$ cat config.mk
export PLATFORM = asap7
export DESIGN_NAME = pad_command_queue_flat
export DESIGN_NICKNAME = d
export VERILOG_FILES = /design/src/rtl/pad_command_queue_if.sv /design/src/rtl/pad_command_queue.sv /design/src/flat_wrapper.sv
export SDC_FILE = /design/constraint.sdc
export NUM_CORES = 1
export LEC_CHECK = 0
export BUFFER_PORTS_ARGS = -buffer_cell BUFx4_ASAP7_75t_R
export CAP_MARGIN = 20
export CORE_ASPECT_RATIO = 0.7
export CORE_MARGIN = 1.2
export CORE_UTILIZATION = 56
export CORNER = BC
export CTS_CLUSTER_SIZE = 30
export DETAILED_ROUTE_END_ITERATION = 8
export GPL_ROUTABILITY_DRIVEN = 1
export PLACE_DENSITY = 0.85
export SYNTH_ARGS = -nofsm -noshare
export SYNTH_HDL_FRONTEND = slang
export SYNTH_SLANG_ARGS = --single-unit
$ cat constraint.sdc
# times in ps, capacitances in fF
create_clock -name clock_50 -period 260 [get_ports clock_50]
set_clock_uncertainty 20 [all_clocks]
set_input_delay 52 -clock clock_50 [delete_from_list [all_inputs] [get_ports clock_50]]
set_output_delay 52 -clock clock_50 [all_outputs]
set_load 3 [all_outputs]
$ cat src/rtl/pad_command_queue_if.sv
// Command handshake between the pad command queue and the robot motion logic.
interface pad_command_queue_if;
  logic       cmd_valid;
  logic [3:0] cmd_code;
  logic       cmd_ready;

  modport master (output cmd_valid, output cmd_code, input cmd_ready);
  modport slave  (input cmd_valid, input cmd_code, output cmd_ready);
endinterface

$ cat src/rtl/pad_command_queue.sv
// Per-frame button debounce, press/auto-repeat event generation, and a small
// command FIFO feeding the motion logic through a valid/ready handshake.
//
// state | meaning
// IDLE  | waiting for pending events
// SCAN  | walking pending bits 11..0, one per cycle, pushing set bits
module pad_command_queue #(
  parameter int DEBOUNCE_FRAMES = 2,
  parameter int REPEAT_DELAY    = 30,
  parameter int REPEAT_PERIOD   = 6,
  parameter int FIFO_DEPTH      = 4
) (
  input  logic                 clock_50,
  input  logic                 reset,
  input  logic                 vga_vs,
  input  logic [11:0]          buttons,
  output logic [11:0]          btn_state,
  output logic                 overflow,
  pad_command_queue_if.master  cmd
);

  localparam int PW = $clog2(FIFO_DEPTH);

  typedef enum logic {IDLE, SCAN} state_t;

  logic        vs_q1, vs_q2, tick;
  logic [2:0]  db_cnt [12];
  logic [7:0]  hold_cnt [4];
  logic [7:0]  hold_inc [4];
  logic [11:0] flip, press_evt, repeat_evt, events, pending, clear;
  state_t      state, state_nxt;
  logic [3:0]  idx, idx_nxt;
  logic [3:0]  mem [FIFO_DEPTH];
  logic [PW-1:0] wr_ptr, rd_ptr;
  logic [PW:0]   count;
  logic        push, pop, accept;

  // Falling edge of the synchronised vsync is the frame tick.
  assign tick = !vs_q1 && vs_q2;

  always_comb begin
    flip = '0;
    for (int i = 0; i < 12; i++)
      flip[i] = tick && (buttons[i] != btn_state[i]) &&
                ((db_cnt[i] + 3'd1) == 3'(DEBOUNCE_FRAMES));
  end

  assign press_evt = flip & buttons;

  always_comb begin
    repeat_evt = '0;
    hold_inc   = '{default: '0};
    for (int d = 0; d < 4; d++) begin
      hold_inc[d]       = hold_cnt[d] + 8'd1;
      repeat_evt[8 + d] = tick && btn_state[8 + d] &&
                          (hold_inc[d] == 8'(REPEAT_DELAY));
    end
  end

  assign events = press_evt | repeat_evt;

  always_ff @(posedge clock_50) begin
    if (!reset) begin
      vs_q1     <= 1'b0;
      vs_q2     <= 1'b0;
      btn_state <= '0;
      pending   <= '0;
      for (int i = 0; i < 12; i++) db_cnt[i] <= '0;
      for (int d = 0; d < 4; d++) hold_cnt[d] <= '0;
    end else begin
      vs_q1 <= vga_vs;
      vs_q2 <= vs_q1;
      if (tick) begin
        for (int i = 0; i < 12; i++) begin
          if (buttons[i] == btn_state[i]) begin
            db_cnt[i] <= '0;
          end else if (flip[i]) begin
            db_cnt[i]    <= '0;
            btn_state[i] <= ~btn_state[i];
          end else begin
            db_cnt[i] <= db_cnt[i] + 3'd1;
          end
        end
      end
      for (int d = 0; d < 4; d++) begin
        if (!btn_state[8 + d])
          hold_cnt[d] <= '0;
        else if (tick)
          hold_cnt[d] <= repeat_evt[8 + d] ? 8'(REPEAT_DELAY - REPEAT_PERIOD)
                                           : hold_inc[d];
      end
      // New events win over a same-cycle clear of the bit being scanned.
      pending <= (pending & ~clear) | events;
    end
  end

  always_ff @(posedge clock_50) begin
    if (!reset) begin
      state <= IDLE;
      idx   <= '0;
    end else begin
      state <= state_nxt;
      idx   <= idx_nxt;
    end
  end

  // Entering SCAN on the tick edge itself lets index 11 be pushed one cycle later.
  always_comb begin
    state_nxt = state;
    idx_nxt   = idx;
    clear     = '0;
    push      = 1'b0;
    case (state)
      IDLE: begin
        if ((pending | events) != '0) begin
          state_nxt = SCAN;
          idx_nxt   = 4'd11;
        end
      end
      SCAN: begin
        if (pending[idx]) begin
          push       = 1'b1;
          clear[idx] = 1'b1;
        end
        if (idx == 4'd0) state_nxt = IDLE;
        else             idx_nxt   = idx - 4'd1;
      end
      default: state_nxt = IDLE;
    endcase
  end

  assign cmd.cmd_valid = (count != '0);
  assign cmd.cmd_code  = cmd.cmd_valid ? mem[rd_ptr] : 4'd0;
  assign pop           = cmd.cmd_valid && cmd.cmd_ready;
  assign accept        = push && ((count < (PW+1)'(FIFO_DEPTH)) || pop);

  always_ff @(posedge clock_50) begin
    if (!reset) begin
      wr_ptr   <= '0;
      rd_ptr   <= '0;
      count    <= '0;
      overflow <= 1'b0;
    end else begin
      if (accept) begin
        mem[wr_ptr] <= idx;
        wr_ptr      <= wr_ptr + 1'b1;
      end
      if (pop) rd_ptr <= rd_ptr + 1'b1;
      case ({accept, pop})
        2'b10:   count <= count + 1'b1;
        2'b01:   count <= count - 1'b1;
        default: count <= count;
      endcase
      if (push && !accept) overflow <= 1'b1;
    end
  end

endmodule
$ cat src/flat_wrapper.sv
// flat-port wrapper written by rule: the top's interface ports become plain ports
module pad_command_queue_flat 
#(
  parameter int DEBOUNCE_FRAMES = 2,
  parameter int REPEAT_DELAY    = 30,
  parameter int REPEAT_PERIOD   = 6,
  parameter int FIFO_DEPTH      = 4
)
  (clock_50, reset, vga_vs, buttons, btn_state, overflow, cmd_cmd_valid, cmd_cmd_code, cmd_cmd_ready);
  pad_command_queue_if cmd_i ();
  input  logic clock_50;
  input  logic reset;
  input  logic vga_vs;
  input  logic [11:0] buttons;
  output logic [11:0] btn_state;
  output logic overflow;
  output wire logic [$bits(cmd_i.cmd_valid)-1:0] cmd_cmd_valid;
  output wire logic [$bits(cmd_i.cmd_code)-1:0] cmd_cmd_code;
  input wire logic [$bits(cmd_i.cmd_ready)-1:0] cmd_cmd_ready;
  assign cmd_cmd_valid = cmd_i.cmd_valid;
  assign cmd_cmd_code = cmd_i.cmd_code;
  assign cmd_i.cmd_ready = cmd_cmd_ready;
  pad_command_queue #(.DEBOUNCE_FRAMES(DEBOUNCE_FRAMES), .REPEAT_DELAY(REPEAT_DELAY), .REPEAT_PERIOD(REPEAT_PERIOD), .FIFO_DEPTH(FIFO_DEPTH)) u_core (.clock_50(clock_50), .reset(reset), .vga_vs(vga_vs), .buttons(buttons), .btn_state(btn_state), .overflow(overflow), .cmd(cmd_i));
endmodule
$ cat asap7_excerpts/config.mk
# Some lines of asap7/config.mk
# The design's config.mk overrides what is set with ?=.
export DONT_USE_CELLS          = *x1p*_ASAP7* *xp*_ASAP7*
export DONT_USE_CELLS          += SDF* ICG*
export IO_PLACER_H             ?= M4
export IO_PLACER_V             ?= M5
export MIN_ROUTING_LAYER       ?= M2
export MIN_CLK_ROUTING_LAYER   ?= M4
export MAX_ROUTING_LAYER       ?= M7
$ cat asap7_excerpts/tech.lef
# Some lines of asap7/lef/asap7_tech_1x_201209.lef
LAYER M1
  TYPE ROUTING ;
  DIRECTION VERTICAL ;
  PITCH 0.036 ;
  WIDTH 0.018 ;
END M1
LAYER M2
  TYPE ROUTING ;
  DIRECTION HORIZONTAL ;
  WIDTH 0.018 ;
  PITCH 0.045 0.036 ;
END M2
LAYER M3
  TYPE ROUTING ;
  DIRECTION VERTICAL ;
  PITCH 0.036 ;
  WIDTH 0.018 ;
END M3
LAYER M4
  TYPE ROUTING ;
  DIRECTION HORIZONTAL ;
  PITCH 0.048 ;
  WIDTH 0.024 ;
END M4
LAYER M5
  TYPE ROUTING ;
  DIRECTION VERTICAL ;
  PITCH 0.048 ;
  WIDTH 0.024 ;
END M5
LAYER M6
  TYPE ROUTING ;
  DIRECTION HORIZONTAL ;
  PITCH 0.064 ;
  WIDTH 0.032 ;
END M6
LAYER M7
  TYPE ROUTING ;
  DIRECTION VERTICAL ;
  PITCH 0.064 ;
  WIDTH 0.032 ;
  TYPE ROUTING ;
  DIRECTION VERTICAL ;
END M7
# Some lines of asap7/lef/asap7sc7p5t_28_R_1x_220121a.lef
SITE asap7sc7p5t
  CLASS CORE ;
  SIZE 0.054 BY 0.270 ;
END asap7sc7p5t
$ cat asap7_excerpts/setRC.tcl
# Some lines of asap7/setRC.tcl
# Resistance in kohm and capacitance in fF, per um of wire. Final timing uses extracted values instead.
set_layer_rc -layer M2 -resistance 4.62311E-02 -capacitance 1.84542E-01
set_layer_rc -layer M3 -resistance 3.63251E-02 -capacitance 1.53955E-01
set_layer_rc -layer M4 -resistance 2.03083E-02 -capacitance 1.89434E-01
set_layer_rc -layer M5 -resistance 1.93005E-02 -capacitance 1.71593E-01
set_layer_rc -layer M6 -resistance 1.18619E-02 -capacitance 1.76146E-01
set_layer_rc -layer M7 -resistance 1.25311E-02 -capacitance 1.47030E-01
set_wire_rc -signal -resistance 3.23151E-02 -capacitance 1.73323E-01
set_wire_rc -clock -resistance 5.13971E-02 -capacitance 1.44549E-01
$ cat asap7_excerpts/cells.lib
/* Excerpt of the cell library that the flow read, with its values unchanged. Cells: for some kinds
   of gate, the type with the most instances after synthesis of run 1. Some cells of the worst setup
   path after layout of run 1 are included. Some of that path's arcs have their delay table, with
   only the index points near the path's slews and loads. Of an arc's conditions, only those that
   set its delay on the path are kept. All files have the units and conditions of the first. Other
   cells, attributes and tables are omitted. */
/* asap7/lib/NLDM/asap7sc7p5t_AO_RVT_FF_nldm_211120.lib.gz */
library (asap7sc7p5t_AO_RVT_FF_nldm_211120) {
  delay_model : table_lookup;
  capacitive_load_unit (1,ff);
  leakage_power_unit : "1pW";
  time_unit : "1ps";
  voltage_unit : "1V";
  input_threshold_pct_fall : 50;
  input_threshold_pct_rise : 50;
  nom_temperature : 0;
  nom_voltage : 0.77;
  output_threshold_pct_fall : 50;
  output_threshold_pct_rise : 50;
  slew_lower_threshold_pct_fall : 10;
  slew_lower_threshold_pct_rise : 10;
  slew_upper_threshold_pct_fall : 90;
  slew_upper_threshold_pct_rise : 90;
  operating_conditions (PVT_0P77V_0C) {
    process : 1;
    temperature : 0;
    voltage : 0.77;
  }
  lu_table_template (delay_template_7x7_x1) {
    variable_1 : input_net_transition;
    variable_2 : total_output_net_capacitance;
  }
  cell (AO21x1_ASAP7_75t_R) {
    area : 0.08748;
    leakage_power () {
      value : 82.0151;
    }
    pin (Y) {
      direction : output;
      function : "(A1 * A2) + (B)";
    }
    pin (A1) {
      direction : input;
      capacitance : 0.620008;
    }
    pin (A2) {
      direction : input;
      capacitance : 0.634173;
    }
    pin (B) {
      direction : input;
      capacitance : 0.634463;
    }
  }
  cell (AO32x1_ASAP7_75t_R) {
    area : 0.11664;
    pin (Y) {
      direction : output;
      function : "(A1 * A2 * A3) + (B1 * B2)";
      timing () {
        related_pin : "A1";
        timing_sense : positive_unate;
        timing_type : combinational;
        when : "(A2 * A3 * B1 * !B2)";
        cell_fall (delay_template_7x7_x1) {
          index_1 ("5, 10");
          index_2 ("0.72, 1.44, 2.88, 5.76");
          values ( \
            "19.0594, 21.4752, 25.5219, 32.6921", \
            "20.1212, 22.5202, 26.5851, 33.7685" \
          );
        }
      }
    }
    pin (A1) {
      direction : input;
      capacitance : 0.555933;
    }
    pin (A2) {
      direction : input;
      capacitance : 0.469737;
    }
    pin (A3) {
      direction : input;
      capacitance : 0.517448;
    }
    pin (B1) {
      direction : input;
      capacitance : 0.485909;
    }
    pin (B2) {
      direction : input;
      capacitance : 0.443089;
    }
  }
}
/* asap7/lib/NLDM/asap7sc7p5t_INVBUF_RVT_FF_nldm_220122.lib.gz */
library (asap7sc7p5t_INVBUF_RVT_FF_nldm_211120) {
  cell (INVx1_ASAP7_75t_R) {
    area : 0.04374;
    leakage_power () {
      value : 32.6162;
    }
    pin (Y) {
      direction : output;
      function : "!A";
    }
    pin (A) {
      direction : input;
      capacitance : 0.683716;
    }
  }
}
/* asap7/lib/NLDM/asap7sc7p5t_OA_RVT_FF_nldm_211120.lib.gz */
library (asap7sc7p5t_OA_RVT_FF_nldm_211120) {
  lu_table_template (delay_template_7x7_x1) {
    variable_1 : input_net_transition;
    variable_2 : total_output_net_capacitance;
  }
  cell (OA211x2_ASAP7_75t_R) {
    area : 0.11664;
    pin (Y) {
      direction : output;
      function : "(A1 * B * C) + (A2 * B * C)";
      timing () {
        related_pin : "A2";
        timing_sense : positive_unate;
        timing_type : combinational;
        cell_fall (delay_template_7x7_x1) {
          index_1 ("10, 20, 40, 80");
          index_2 ("1.44, 2.88, 5.76");
          values ( \
            "23.5575, 26.3436, 30.8953", \
            "26.6167, 29.4031, 33.9049", \
            "32.2548, 35.0184, 39.5436", \
            "40.6716, 43.6046, 48.3554" \
          );
        }
      }
    }
    pin (A1) {
      direction : input;
      capacitance : 0.541166;
    }
    pin (A2) {
      direction : input;
      capacitance : 0.570419;
    }
    pin (B) {
      direction : input;
      capacitance : 0.437017;
    }
    pin (C) {
      direction : input;
      capacitance : 0.447261;
    }
  }
}
/* asap7/lib/NLDM/asap7sc7p5t_SIMPLE_RVT_FF_nldm_211120.lib.gz */
library (asap7sc7p5t_SIMPLE_RVT_FF_nldm_250407) {
  lu_table_template (delay_template_7x7) {
    variable_1 : input_net_transition;
    variable_2 : total_output_net_capacitance;
  }
  cell (OR2x6_ASAP7_75t_R) {
    area : 0.17496;
    pin (Y) {
      direction : output;
      function : "(A) + (B)";
      timing () {
        related_pin : "B";
        timing_sense : positive_unate;
        timing_type : combinational;
        cell_fall (delay_template_7x7) {
          index_1 ("20, 40");
          index_2 ("2.88, 5.76, 11.52");
          values ( \
            "21.9088, 23.9224, 27.1993", \
            "25.7401, 27.8116, 31.1491" \
          );
        }
      }
    }
    pin (A) {
      direction : input;
      capacitance : 1.11296;
    }
    pin (B) {
      direction : input;
      capacitance : 1.10821;
    }
  }
  cell (OR4x1_ASAP7_75t_R) {
    area : 0.10206;
    pin (Y) {
      direction : output;
      function : "(A) + (B) + (C) + (D)";
      timing () {
        related_pin : "A";
        timing_sense : positive_unate;
        timing_type : combinational;
        cell_fall (delay_template_7x7) {
          index_1 ("5, 10, 20");
          index_2 ("0.72, 1.44");
          values ( \
            "21.6998, 24.5747", \
            "22.7491, 25.6279", \
            "25.4538, 28.3186" \
          );
        }
      }
    }
    pin (A) {
      direction : input;
      capacitance : 0.65693;
    }
    pin (B) {
      direction : input;
      capacitance : 0.613645;
    }
    pin (C) {
      direction : input;
      capacitance : 0.612334;
    }
    pin (D) {
      direction : input;
      capacitance : 0.630443;
    }
  }
  cell (OR4x2_ASAP7_75t_R) {
    area : 0.11664;
    pin (Y) {
      direction : output;
      function : "(A) + (B) + (C) + (D)";
      timing () {
        related_pin : "B";
        timing_sense : positive_unate;
        timing_type : combinational;
        cell_fall (delay_template_7x7) {
          index_1 ("10, 20");
          index_2 ("2.88, 5.76");
          values ( \
            "34.1029, 39.3493", \
            "36.2135, 41.4584" \
          );
        }
      }
    }
    pin (A) {
      direction : input;
      capacitance : 0.656953;
    }
    pin (B) {
      direction : input;
      capacitance : 0.61397;
    }
    pin (C) {
      direction : input;
      capacitance : 0.611683;
    }
    pin (D) {
      direction : input;
      capacitance : 0.629715;
    }
  }
  cell (OR5x1_ASAP7_75t_R) {
    area : 0.11664;
    pin (Y) {
      direction : output;
      function : "(A) + (B) + (C) + (D) + (E)";
      timing () {
        related_pin : "E";
        timing_sense : positive_unate;
        timing_type : combinational;
        cell_fall (delay_template_7x7) {
          index_1 ("5, 10, 20, 40");
          index_2 ("2.88, 5.76");
          values ( \
            "39.835, 48.3359", \
            "40.6736, 49.1681", \
            "42.1233, 50.6051", \
            "44.5211, 53.0345" \
          );
        }
      }
    }
    pin (A) {
      direction : input;
      capacitance : 0.56734;
    }
    pin (B) {
      direction : input;
      capacitance : 0.522478;
    }
    pin (C) {
      direction : input;
      capacitance : 0.520474;
    }
    pin (D) {
      direction : input;
      capacitance : 0.52088;
    }
    pin (E) {
      direction : input;
      capacitance : 0.561649;
    }
  }
}
/* asap7/lib/NLDM/asap7sc7p5t_SEQ_RVT_FF_nldm_220123.lib */
library (asap7sc7p5t_SEQ_RVT_FF_nldm_220123) {
  lu_table_template (delay_template_7x7) {
    variable_1 : input_net_transition;
    variable_2 : total_output_net_capacitance;
  }
  cell (DFFHQNx1_ASAP7_75t_R) {
    area : 0.2916;
    leakage_power () {
      value : 150.698;
    }
    pin (QN) {
      direction : output;
      function : "IQN";
      timing () {
        related_pin : "CLK";
        timing_sense : non_unate;
        timing_type : rising_edge;
        cell_fall (delay_template_7x7) {
          index_1 ("5, 10, 20, 40");
          index_2 ("1.44, 2.88");
          values ( \
            "35.789, 41.5655", \
            "37.3171, 43.095", \
            "40.0331, 45.8049", \
            "43.9543, 49.7248" \
          );
        }
      }
    }
    pin (CLK) {
      direction : input;
      capacitance : 0.52201;
    }
    pin (D) {
      direction : input;
      capacitance : 0.62135;
    }
    ff (IQN,IQNN) {
      clocked_on : "CLK";
      next_state : "!D";
    }
  }
}
---- Use of the excerpt's cells after synthesis of run 1 ----
cells by type
  cell                           count  area of all instances (um^2)
  DFFHQNx1                       125    36.450
  INVx1                          95     4.155
  AO21x1                         62     5.424
  OA211x2                        22     2.566
  AO32x1                         18     2.100
  OR4x1                          8      0.816
  OR5x1                          7      0.816
  OR2x6                          1      0.175
  OR4x2                          1      0.117
  types not in the excerpt (23)  418    41.845
  all cells                      757    94.464

---- Worst setup path after layout of run 1, arc by arc ----
Loads are pin plus wire capacitance. Wire resistance can move a delay away from a plain table lookup.
start of the path
  path type ............................... reg-to-reg
  clock arrival at the launching flip-flop .. 63.0 ps
arcs
  cell      arc      edge in and out  input wire delay (ps)  input slew (ps)  output load (fF)  arc delay (ps)  output arrival (ps)
  DFFHQNx1  CLK->QN  rise->fall       0.0                    10.3             1.64              38.1            101.1
  OR5x1     E->Y     fall->fall       0.2                    18.6             3.77              44.4            145.8
  OR2x6     B->Y     fall->fall       0.2                    27.9             1.42              22.4            168.4
  AO32x1    A1->Y    fall->fall       0.1                    7.7              1.51              22.2            190.6
  AO21x1    A2->Y    fall->fall       0.1                    12.7             1.70              18.4            209.1
  OR4x1     A->Y     fall->fall       0.1                    12.1             0.99              24.4            233.6
  OR4x2     B->Y     fall->fall       0.2                    11.3             4.50              36.9            270.6
  OA211x2   A2->Y    fall->fall       0.6                    21.5             0.72              25.6            296.9
end of the path
  arrival ................................. 297.0 ps
  required time ........................... 295.7 ps
  slack ................................... -1.2 ps

==> flow_metrics.py, run 1 <==
metrics = {
    "placement": {
        "placed_area_sq_um": 101.7,
        "place_congestion": 0.5770,
        "port_buffers": 33,
        "place_inst": 878,
        "post-dp-hpwl_mm": 1.298,
    },
    "timing": {
        "slew_headroom": 0.6931,
        "timing_worst_slew_pin_value_ps": 98.20,
        "fmaxAchievable_mhz": 3828,
        "postLayoutSetupSlackWorst_ps": -1.237,
        "tns_ps": -1.237,
        "grt_setup_unrepaired": "true",
        "slew_violations": 0,
        "setup_viol": 1,
        "post-route-period-util": 1.005,
        "final.min_clock_period_ps": 261.2,
        "hold_viol": 0,
    },
    "critical_path": {
        "cp_slowest_cell": "OR5x1_ASAP7_75t_R",
        "critPathLaunchType": "register",
        "critPathCaptureType": "register",
        "worstPathRequired_ps": 296,
        "path_cells": "OR5x1 -> OR2x6 -> AO32x1 -> AO21x1 -> OR4x1 -> OR4x2 -> OA211x2",
        "cpLargestDelayFamily": "simple AND/OR/NAND/NOR gates",
        "crit_arrival_ps": 297,
        "critical_path.n_buffers_inverters": 0,
        "timing.setup.critical_path_class": "register to register",
        "cpPeakStageDelay_ps": 44,
        "critical_path_peak_fanout": 5,
    },
    "final_layout": {
        "post_layout_nonfiller_instances": 920,
        "num-nets-final": 846,
        "area_growth_from_synthesis_to_layout_pct": 13.74,
        "n_antenna_cell": 0,
        "fillers": 697,
        "fin_area_sq_um": 107.4,
        "post_route_cells_drive_above_1_share": 0.3492,
        "postLayoutCoreUtil": 0.6607,
    },
    "power": {
        "irDropWorstVdd_v": 0.006636,
        "power.density_nw_per_um2": 15980,
        "power_w": 0.001717,
        "static_leakage_nw": 77.98,
    },
    "clock_tree": {
        "clockBufferDepth": 2,
        "clock_tree_from_tritoncts": "done",
        "tritoncts_num_sinks": 125,
        "ctsRootBufferMaster": "BUFx4_ASAP7_75t_R",
        "worst_skew_pair_latency_ps": 64,
        "htree_levels": 4,
        "cts_made_buffers": 17,
        "cts.reportedPaths.clkPinSlew_ps": 11,
    },
    "synthesis": {
        "yosys.area.top_type_share": 0.3859,
        "yosys_warning_count": 2,
        "synth_seq_area_share": 0.3859,
        "netlist_area_sq_um": 94.46,
        "postSynthAreaPerCell_sq_um": 0.1248,
        "synthDominantAreaCellType": "DFFHQNx1_ASAP7_75t_R",
        "mappedNetlistNets": 773,
        "yosysUniqueCellTypes": 32,
        "postSynth.asyncResetShare": 0,
        "synth_instances": 757,
        "yosys-top-cells-count": "DFFHQNx1_ASAP7_75t_R (125), INVx1_ASAP7_75t_R (95), AO21x1_ASAP7_75t_R (62), OA21x2_ASAP7_75t_R (58)",
        "synth_most_common_cell": "DFFHQNx1_ASAP7_75t_R",
        "leading_post_synthesis_cells_by_cell_area": "DFFHQNx1_ASAP7_75t_R (39%), OA21x2_ASAP7_75t_R (6.3%), AO21x1_ASAP7_75t_R (5.7%)",
        "ys_seq_elements": 125,
        "postSynth.topFlopCell": "DFFHQNx1_ASAP7_75t_R",
    },
    "die": {
        "initial_utilization": 0.5809,
        "dieArea_sq_um": 237.8,
        "floorplan.core_area_sq_um": 162.6,
        "fp-row-count": 39,
        "die_w_microns": 17.92,
        "die_height_microns": 13.27,
        "ioPinCount": 34,
    },
    "grt": {
        "groute.layer.m3.usage": 0.1855,
        "grt_util_all_layers": 0.09164,
        "first_global_vias": 6555,
        "globalRoute.busiestLayer": "M2",
        "grt_pass1_wl_mm": 2.923,
        "grt.m2_usage": 0.2086,
        "grt-ovfl-total": 0,
        "grt_start_max_net_pins": 39,
        "m4_usage": 0.02635,
    },
    "hold_path": {
        "hold_class": "primary input to register",
    },
    "route": {
        "post-route-drc-count": 0,
        "route.detailed.wl_per_inst_microns": 1.925,
        "ant_nets_after_route": 0,
        "drc_marker_count_from_the_first_detailed_route_iteration": 130,
        "routed_via_density": 7.574,
        "drt_pass1_iterations": 3,
        "drt-total-wl_mm": 1.771,
        "routed-via-count": 6968,
    },
    "status": {
        "status": "complete, but fails checks",
        "violated_checks": "setup timing",
    },
    "job": {
        "max_cap_violations": 0,
    },
}
[through the flow]
stage / hold WS [ps] / setup slack [ps]
CTS: 1.212 / -1.122
global placement: 24.52 / 3.111
finish: 2.499 / -1.237
detailed placement: 24.95 / -0.09556
global route: 0.1525 / -5.435
floorplan: 18.56 / -7.283
[final timing paths]
check | start | end | slack, ps | cells after the start
max | u_core.hold_cnt[1][2] | u_core.idx[0] | -1 | 7
min | buttons[5] | u_core.btn_state[5] | 2 | 3
min reg2reg | u_core.hold_cnt[0][4] | u_core.hold_cnt[0][4] | 25 | 1
max reg2reg | u_core.hold_cnt[1][2] | u_core.idx[0] | -1 | 7
[flip-flops by register name (all words and copies together), names as in the netlist, named ones only]
name and flops:
u_core.hold_cnt 32, u_core.db_cnt 36, u_core.vs_q2 1, u_core.mem 16, u_core.wr_ptr 2, u_core.vs_q1 1, u_core.pending 12, u_core.btn_state 12
u_core.overflow 1, u_core.idx 4, u_core.rd_ptr 2, u_core.count 3, u_core.state 1
[what timing repair did]
action / CTS / global route
pin swaps: 3 / 2
gates cloned: 1 / 0
gates resized for setup: 12 / 0
setup buffers: 1 / 2
endpoints found under the setup margin: 5 / 8
hold buffers: 6 / 1
hold endpoints to repair: 5 / 1
[kinds of logic after synthesis]
kind of cell / Yosys count / share of synthesized area
xor+xnor: 33 / 0.05603
buf+inv: 130 / 0.07115
simple gates: 260 / 0.2527
compound gates: 209 / 0.2343
flops: 125 / 0.3859
[layer usage]
metal / routed length [microns] / up-vias
M1: - / 2757
M2: 675 / 3723
M3: 886 / 438
M4: 168 / 50
M5: 41 / 0
M6: 0 / 0
M7: 0 / -
[report_power, final]
part	internal [W]	switching (W)
clock	0.000466	0.000276
sequential	0.000764	0.0000203
combinational	0.0000980	0.0000930
[area by class of cell]
type,count,area [sq um],share of cell area
multi-input combinational,502,51.31,0.4775
clock buffer,31,4.680,0.04356
timing repair buffer,89,8.558,0.07966
sequential,125,36.45,0.3393
tap,78,2.274,0.02117
inverter,95,4.170,0.03881
[cells in the final DEF (no fill, tap or decap), types with 18 or more instances in the layout]
cell type	count
NAND2x1_ASAP7_75t_R	45
OA211x2_ASAP7_75t_R	22
AND3x1_ASAP7_75t_R	45
NOR2x1_ASAP7_75t_R	37
AO21x1_ASAP7_75t_R	62
XNOR2x2_ASAP7_75t_R	22
INVx1_ASAP7_75t_R	94
BUFx4_ASAP7_75t_R	30
AND4x1_ASAP7_75t_R	20
OA21x2_ASAP7_75t_R	58
AOI21x1_ASAP7_75t_R	20
AND2x2_ASAP7_75t_R	39
OR3x1_ASAP7_75t_R	29
DFFHQNx1_ASAP7_75t_R	125
OAI21x1_ASAP7_75t_R	18
BUFx2_ASAP7_75t_R	18
BUFx3_ASAP7_75t_R	44
AO32x1_ASAP7_75t_R	18
[worst register-to-register path: cells and delay by family, from the launching register on]
family / cells / stage delay, ps
AND/OR/NAND/NOR: 4 / 129
AO/OA/AOI/OAI: 3 / 67
flip-flops: 1 / 38
Note: power is estimated with default switching activity, not from simulation.
==> run 2: changes to the inputs <==
RECOVER_POWER = 25   (was unset)
==> flow_metrics.py, run 2 (synthesis results as in run 1) <==
metrics = {
    "grt": {
        "grt-ovfl-total": 0,
        "grt_start_max_net_pins": 39,
        "first_global_vias": 6555,
        "grt_pass1_wl_mm": 2.923,
        "grt_util_all_layers": 0.09164,
    },
    "clock_tree": {
        "ctsRootBufferMaster": "BUFx4_ASAP7_75t_R",
        "cts.reportedPaths.clkPinSlew_ps": 10,
        "tritoncts_num_sinks": 125,
        "htree_levels": 4,
        "cts_made_buffers": 17,
        "clock_tree_from_tritoncts": "done",
        "clockBufferDepth": 2,
        "worst_skew_pair_latency_ps": 64,
    },
    "status": {
        "status": "complete, but fails checks",
        "violated_checks": "setup timing",
    },
    "final_layout": {
        "n_antenna_cell": 0,
        "area_growth_from_synthesis_to_layout_pct": 13.55,
        "max_ffs_per_register": 36,
        "fin_area_sq_um": 107.3,
        "layout.cells.most_common_list": "DFFHQNx1_ASAP7_75t_R (125), INVx1_ASAP7_75t_R (94), AO21x1_ASAP7_75t_R (62)",
        "biggestRegsByFlops": "u_core.db_cnt x36, u_core.hold_cnt x32, u_core.mem x16",
        "most_common_cell_after_layout_fill_and_taps_aside": "DFFHQNx1_ASAP7_75t_R",
        "registers.top_by_ff_count": "u_core.db_cnt",
        "fillers": 703,
        "post_route_cells_drive_above_1_share": 0.3492,
        "num-nets-final": 846,
        "post_layout_nonfiller_instances": 920,
    },
    "timing": {
        "postLayoutSetupSlackWorst_ps": -1.096,
        "slew_violations": 0,
        "tns_ps": -1.096,
        "fmaxAchievable_mhz": 3830,
        "grt_setup_unrepaired": "true",
        "slew_headroom": 0.6937,
        "timing_worst_slew_pin_value_ps": 98.02,
        "post-route-period-util": 1.004,
        "setup_viol": 1,
        "final.min_clock_period_ps": 261.1,
        "hold_viol": 0,
    },
    "hold_path": {
        "hold_depth": 3,
        "hold_class": "primary input to register",
        "timing.hold.worst_endpoint": "u_core.btn_state[5]",
        "hold_start": "buttons[5]",
    },
    "placement": {
        "placed_area_sq_um": 101.7,
        "port_buffers": 33,
        "post-dp-hpwl_mm": 1.298,
        "place_congestion": 0.5770,
        "dpl_worst_slack_ps": -0.09556,
        "place_inst": 878,
    },
    "critical_path": {
        "cpPeakStageDelay_ps": 45,
        "timing.setup.critical_path_class": "register to register",
        "reg2reg_depth": 7,
        "rr_endpoint": "u_core.idx[0]",
        "critPathLaunchType": "register",
        "cp_slowest_cell": "OR5x1_ASAP7_75t_R",
        "worst-r2r-setup-slack_ps": -1,
        "crit_arrival_ps": 297,
        "path_cells": "OR5x1 -> OR2x6 -> AO32x1 -> AO21x1 -> OR4x1 -> OR4x2 -> OA211x2",
        "rr_startpoint": "u_core.hold_cnt[1][2]",
        "worstPathRequired_ps": 296,
        "critPathCaptureType": "register",
        "critical_path_peak_fanout": 5,
    },
    "route": {
        "drt-total-wl_mm": 1.767,
        "routed-via-count": 6899,
        "post-route-drc-count": 0,
        "route.detailed.wl_per_inst_microns": 1.921,
        "routed_via_density": 7.499,
        "ant_nets_after_route": 0,
        "drc_marker_count_from_the_first_detailed_route_iteration": 135,
        "drt_pass1_iterations": 4,
    },
    "die": {
        "fp-row-count": 39,
        "die_w_microns": 17.92,
        "initial_utilization": 0.5809,
        "die_height_microns": 13.27,
        "dieArea_sq_um": 237.8,
        "floorplan.core_area_sq_um": 162.6,
        "ioPinCount": 34,
    },
    "power": {
        "comb_power_share": 0.111,
        "power.density_nw_per_um2": 15990,
        "pwr-share-clk": 0.432,
        "power_w": 0.001716,
        "pwr-share-seq": 0.457,
        "internal_power_w": 0.001327,
        "switching_share": 0.2266,
        "power.switching_w": 0.0003888,
        "irDropWorstVdd_v": 0.006642,
        "static_leakage_nw": 77.65,
    },
    "job": {
        "max_cap_violations": 0,
    },
}
[run 2: what timing repair did]
item / in CTS / in global routing
hold buffers: 6 / 1
hold endpoints to repair: 5 / 1
pin swaps: 3 / 2
gates cloned: 1 / 0
resized for setup: 12 / 0
setup buffers: 1 / 2
endpoints found under the setup margin: 5 / 8
[run 2: stage by stage]
| step | util | hold slack [ps] |
|---|---|---|
| final | 0.6596 | 2.557 |
| after global routing | 0.6596 | 0.1525 |
| after CTS | 0.6591 | 1.212 |
| after detailed placement | 0.6252 | 24.95 |
| after global placement | 0.6252 | 24.52 |
| after floorplan | - | 18.56 |
[run 2: worst max path at each step]
stage | from | end | slack, ps | cells past startpoint
global placement | u_core.hold_cnt[1][3] | u_core.idx[0] | 3 | 7
global route | register | cmd_cmd_code[0] | -5 | 5
CTS | register | cmd_cmd_code[2] | -1 | 5
floorplan | u_core.hold_cnt[1][0] | u_core.idx[0] | -7 | 7
detailed placement | u_core.hold_cnt[1][3] | u_core.idx[0] | -0.1 | 7
finish | u_core.hold_cnt[1][2] | u_core.idx[0] | -1 | 7
[run 2: area by class of cell]
class                           instances  area [sq um]  share of cell area
Multi-Input combinational cell        502         51.31              0.4783
Sequential cell                       125         36.45              0.3398
Timing Repair Buffer                   89         8.384             0.07816
Clock buffer                           31         4.680             0.04363
Inverter                               95         4.170             0.03887
Tap cell                               78         2.274             0.02120
[run 2: per-layer routing]
layer	global-route usage	up-vias	routed length, microns
M1	-	2757	-
M2	0.2086	3722	686
M3	0.1855	369	879
M4	0.02635	48	155
M5	0.02530	3	42
M6	0	0	3
M7	0	-	0
[run 2: power groups by stage]
stage,registers [W],logic [W],clock network (W)
floorplan,0.000803,0.000149,0
global placement,0.000805,0.000181,0
detailed placement,0.000806,0.000184,0
CTS,0.000784,0.000191,0.000745
global route,0.000784,0.000197,0.000770
finish,0.000784,0.000190,0.000742
[run 2: critical path, delay by kind of cell, from the launching register on]
kind	cells	cell delay (ps)
simple gates	4	128
flops	1	38
compound gates	3	66
==> run 3: changes to the inputs <==
CORE_ASPECT_RATIO = 0.75   (was 0.7)
RECOVER_POWER = unset   (was 25)
clock period = 212 ps   (was 260 ps; I/O delays follow)
==> flow_metrics.py, run 3 (synthesis results as in run 1) <==
metrics = {
    "placement": {
        "place_congestion": 0.5551,
        "post-dp-hpwl_mm": 1.467,
        "dpl_worst_slack_ps": -58.67,
        "place_inst": 967,
        "port_buffers": 33,
    },
    "timing": {
        "grt_setup_unrepaired": "true",
        "setup_viol": 58,
        "postLayoutSetupSlackWorst_ps": -41.37,
        "timing_worst_slew_pin_value_ps": 79.68,
        "hold_viol": 0,
        "slew_violations": 0,
        "post-route-period-util": 1.195,
        "fmaxAchievable_mhz": 3947,
        "slew_headroom": 0.7510,
        "final.min_clock_period_ps": 253.4,
        "tns_ps": -879.7,
    },
    "final_layout": {
        "biggestRegsByFlops": "u_core.db_cnt x36, u_core.hold_cnt x32, u_core.mem x16",
        "post_route_cells_drive_above_1_share": 0.4454,
        "registers.top_by_ff_count": "u_core.db_cnt",
        "n_antenna_cell": 0,
        "layout.cells.most_common_list": "BUFx3_ASAP7_75t_R (147), DFFHQNx1_ASAP7_75t_R (125), INVx1_ASAP7_75t_R (91)",
        "area_growth_from_synthesis_to_layout_pct": 28.31,
        "fillers": 689,
        "most_common_cell_after_layout_fill_and_taps_aside": "BUFx3_ASAP7_75t_R",
        "max_ffs_per_register": 36,
        "post_layout_nonfiller_instances": 1052,
        "num-nets-final": 975,
        "postLayoutCoreUtil": 0.7346,
    },
    "status": {
        "status": "complete, but fails checks",
        "violated_checks": "setup timing",
    },
    "hold_path": {
        "hold_depth": 3,
        "hold_class": "primary input to register",
    },
    "clock_tree": {
        "cts_made_buffers": 17,
        "clockBufferDepth": 2,
        "ctsRootBufferMaster": "BUFx4_ASAP7_75t_R",
        "clock_tree_from_tritoncts": "done",
        "tritoncts_num_sinks": 125,
        "htree_levels": 4,
        "worst_skew_pair_latency_ps": 63,
        "cts.reportedPaths.clkPinSlew_ps": 11,
    },
    "critical_path": {
        "timing.setup.critical_path_class": "register to output port",
        "crit_arrival_ps": 191,
        "critical_path_peak_fanout": 8,
        "worstPathRequired_ps": 150,
        "critPathLaunchType": "register",
        "critPathCaptureType": "output port",
        "reg2reg_depth": 7,
    },
    "power": {
        "pwr-share-clk": 0.454,
        "irDropWorstVdd_v": 0.01113,
        "power.density_nw_per_um2": 18890,
        "power.switching_w": 0.0005446,
        "switching_share": 0.2379,
        "internal_power_w": 0.001744,
        "power_w": 0.002289,
        "static_leakage_nw": 97.58,
        "comb_power_share": 0.128,
        "pwr-share-seq": 0.418,
    },
    "job": {
        "max_cap_violations": 0,
    },
    "route": {
        "post-route-drc-count": 0,
        "route.detailed.wl_per_inst_microns": 1.952,
        "drt_pass1_iterations": 4,
        "drc_marker_count_from_the_first_detailed_route_iteration": 136,
        "routed-via-count": 7653,
        "ant_nets_after_route": 0,
        "routed_via_density": 7.275,
        "drt-total-wl_mm": 2.053,
    },
    "grt": {
        "grt_util_all_layers": 0.1080,
        "grt-ovfl-total": 0,
        "grt_start_max_net_pins": 38,
        "first_global_vias": 7249,
        "grt_pass1_wl_mm": 3.356,
    },
    "die": {
        "die_w_microns": 17.40,
        "dieArea_sq_um": 237.4,
        "fp-row-count": 41,
        "die_height_microns": 13.65,
        "floorplan.core_area_sq_um": 165.0,
        "ioPinCount": 34,
        "initial_utilization": 0.5726,
    },
}
==> run 3: cell types whose count changed in the layout (fill, tap and decap cells not counted), moves of 3 or more <==
cell / change
BUFx3_ASAP7_75t_R: +110
BUFx6f_ASAP7_75t_R: +15
AND2x2_ASAP7_75t_R: -7
AND2x4_ASAP7_75t_R: +7
BUFx2_ASAP7_75t_R: -7
BUFx4_ASAP7_75t_R: -5
BUFx4f_ASAP7_75t_R: +4
INVx5_ASAP7_75t_R: +4
INVx1_ASAP7_75t_R: -3
==> run 3: cell type report <==
| cell class | instances | area [sq um] | share of cell area |
|---|---|---|---|
| multi-input cells | 504 | 52.31 | 0.4316 |
| flip-flops and latches | 125 | 36.45 | 0.3007 |
| repair buffers | 216 | 20.41 | 0.1684 |
| clock buffers | 24 | 4.811 | 0.03970 |
| inverters | 95 | 4.272 | 0.03525 |
| well taps | 82 | 2.391 | 0.01973 |
| clock inverters | 6 | 0.5540 | 0.004571 |
==> run 3: worst paths after layout <==
kind / end / slack [ps] / from
worst min register to register: u_core.overflow / 27 / u_core.overflow
worst max-delay path: cmd_cmd_code[1] / -41 / register
worst max register to register: u_core.state / -40 / u_core.hold_cnt[1][2]
worst min-delay path: u_core.pending[0] / 2 / buttons[0]
==> run 3: what timing repair did <==
item	in CTS	in global routing
setup buffers	22	18
hold buffers	15	2
hold endpoints to repair	16	2
pin swaps	46	25
setup endpoints to repair	67	81
gates cloned	4	0
gates resized for setup	36	11
==> run 3: power by group through the flow <==
stage / clock, W / combinational, W / sequential [W]
after floorplan: 0 / 0.000185 / 0.000985
after global placement: 0 / 0.000257 / 0.000982
after detailed placement: 0 / 0.000262 / 0.000982
after CTS: 0.00104 / 0.000286 / 0.000957
after global routing: 0.00107 / 0.000304 / 0.000957
final: 0.00104 / 0.000293 / 0.000957
==> run 3: metrics by stage <==
| stage | hold WS, ps | area (sq um) |
|---|---|---|
| 3_5_place_dp | 26.04 | 109.8 |
| 4_1_cts | 0.5906 | 119.4 |
| 5_1_grt | 0.4116 | 121.2 |
| 3_3_place_gp | 25.88 | 109.8 |
| 2_1_floorplan | 18.56 | 95.34 |
| 6_report | 2.225 | 121.2 |
==> run 3: metal layers <==
metal	wire length, microns	vias to the layer above	part of all wire	global-route usage
M3	1063	478	0.52	0.2353
M6	0	0	0	0
M2	743	4116	0.36	0.2360
M5	25	2	0.012	0.01767
M1	-	3019	-	-
M7	0	-	0	0
M4	219	38	0.11	0.03144
==> run 3: critical path: stages, from the launching register on <==
cell and delay [ps]:
DFFHQNx1_ASAP7_75t_R 43, BUFx6f_ASAP7_75t_R 19, NAND2x1_ASAP7_75t_R 7, OA211x2_ASAP7_75t_R 26, OA21x2_ASAP7_75t_R 18, BUFx6f_ASAP7_75t_R 13
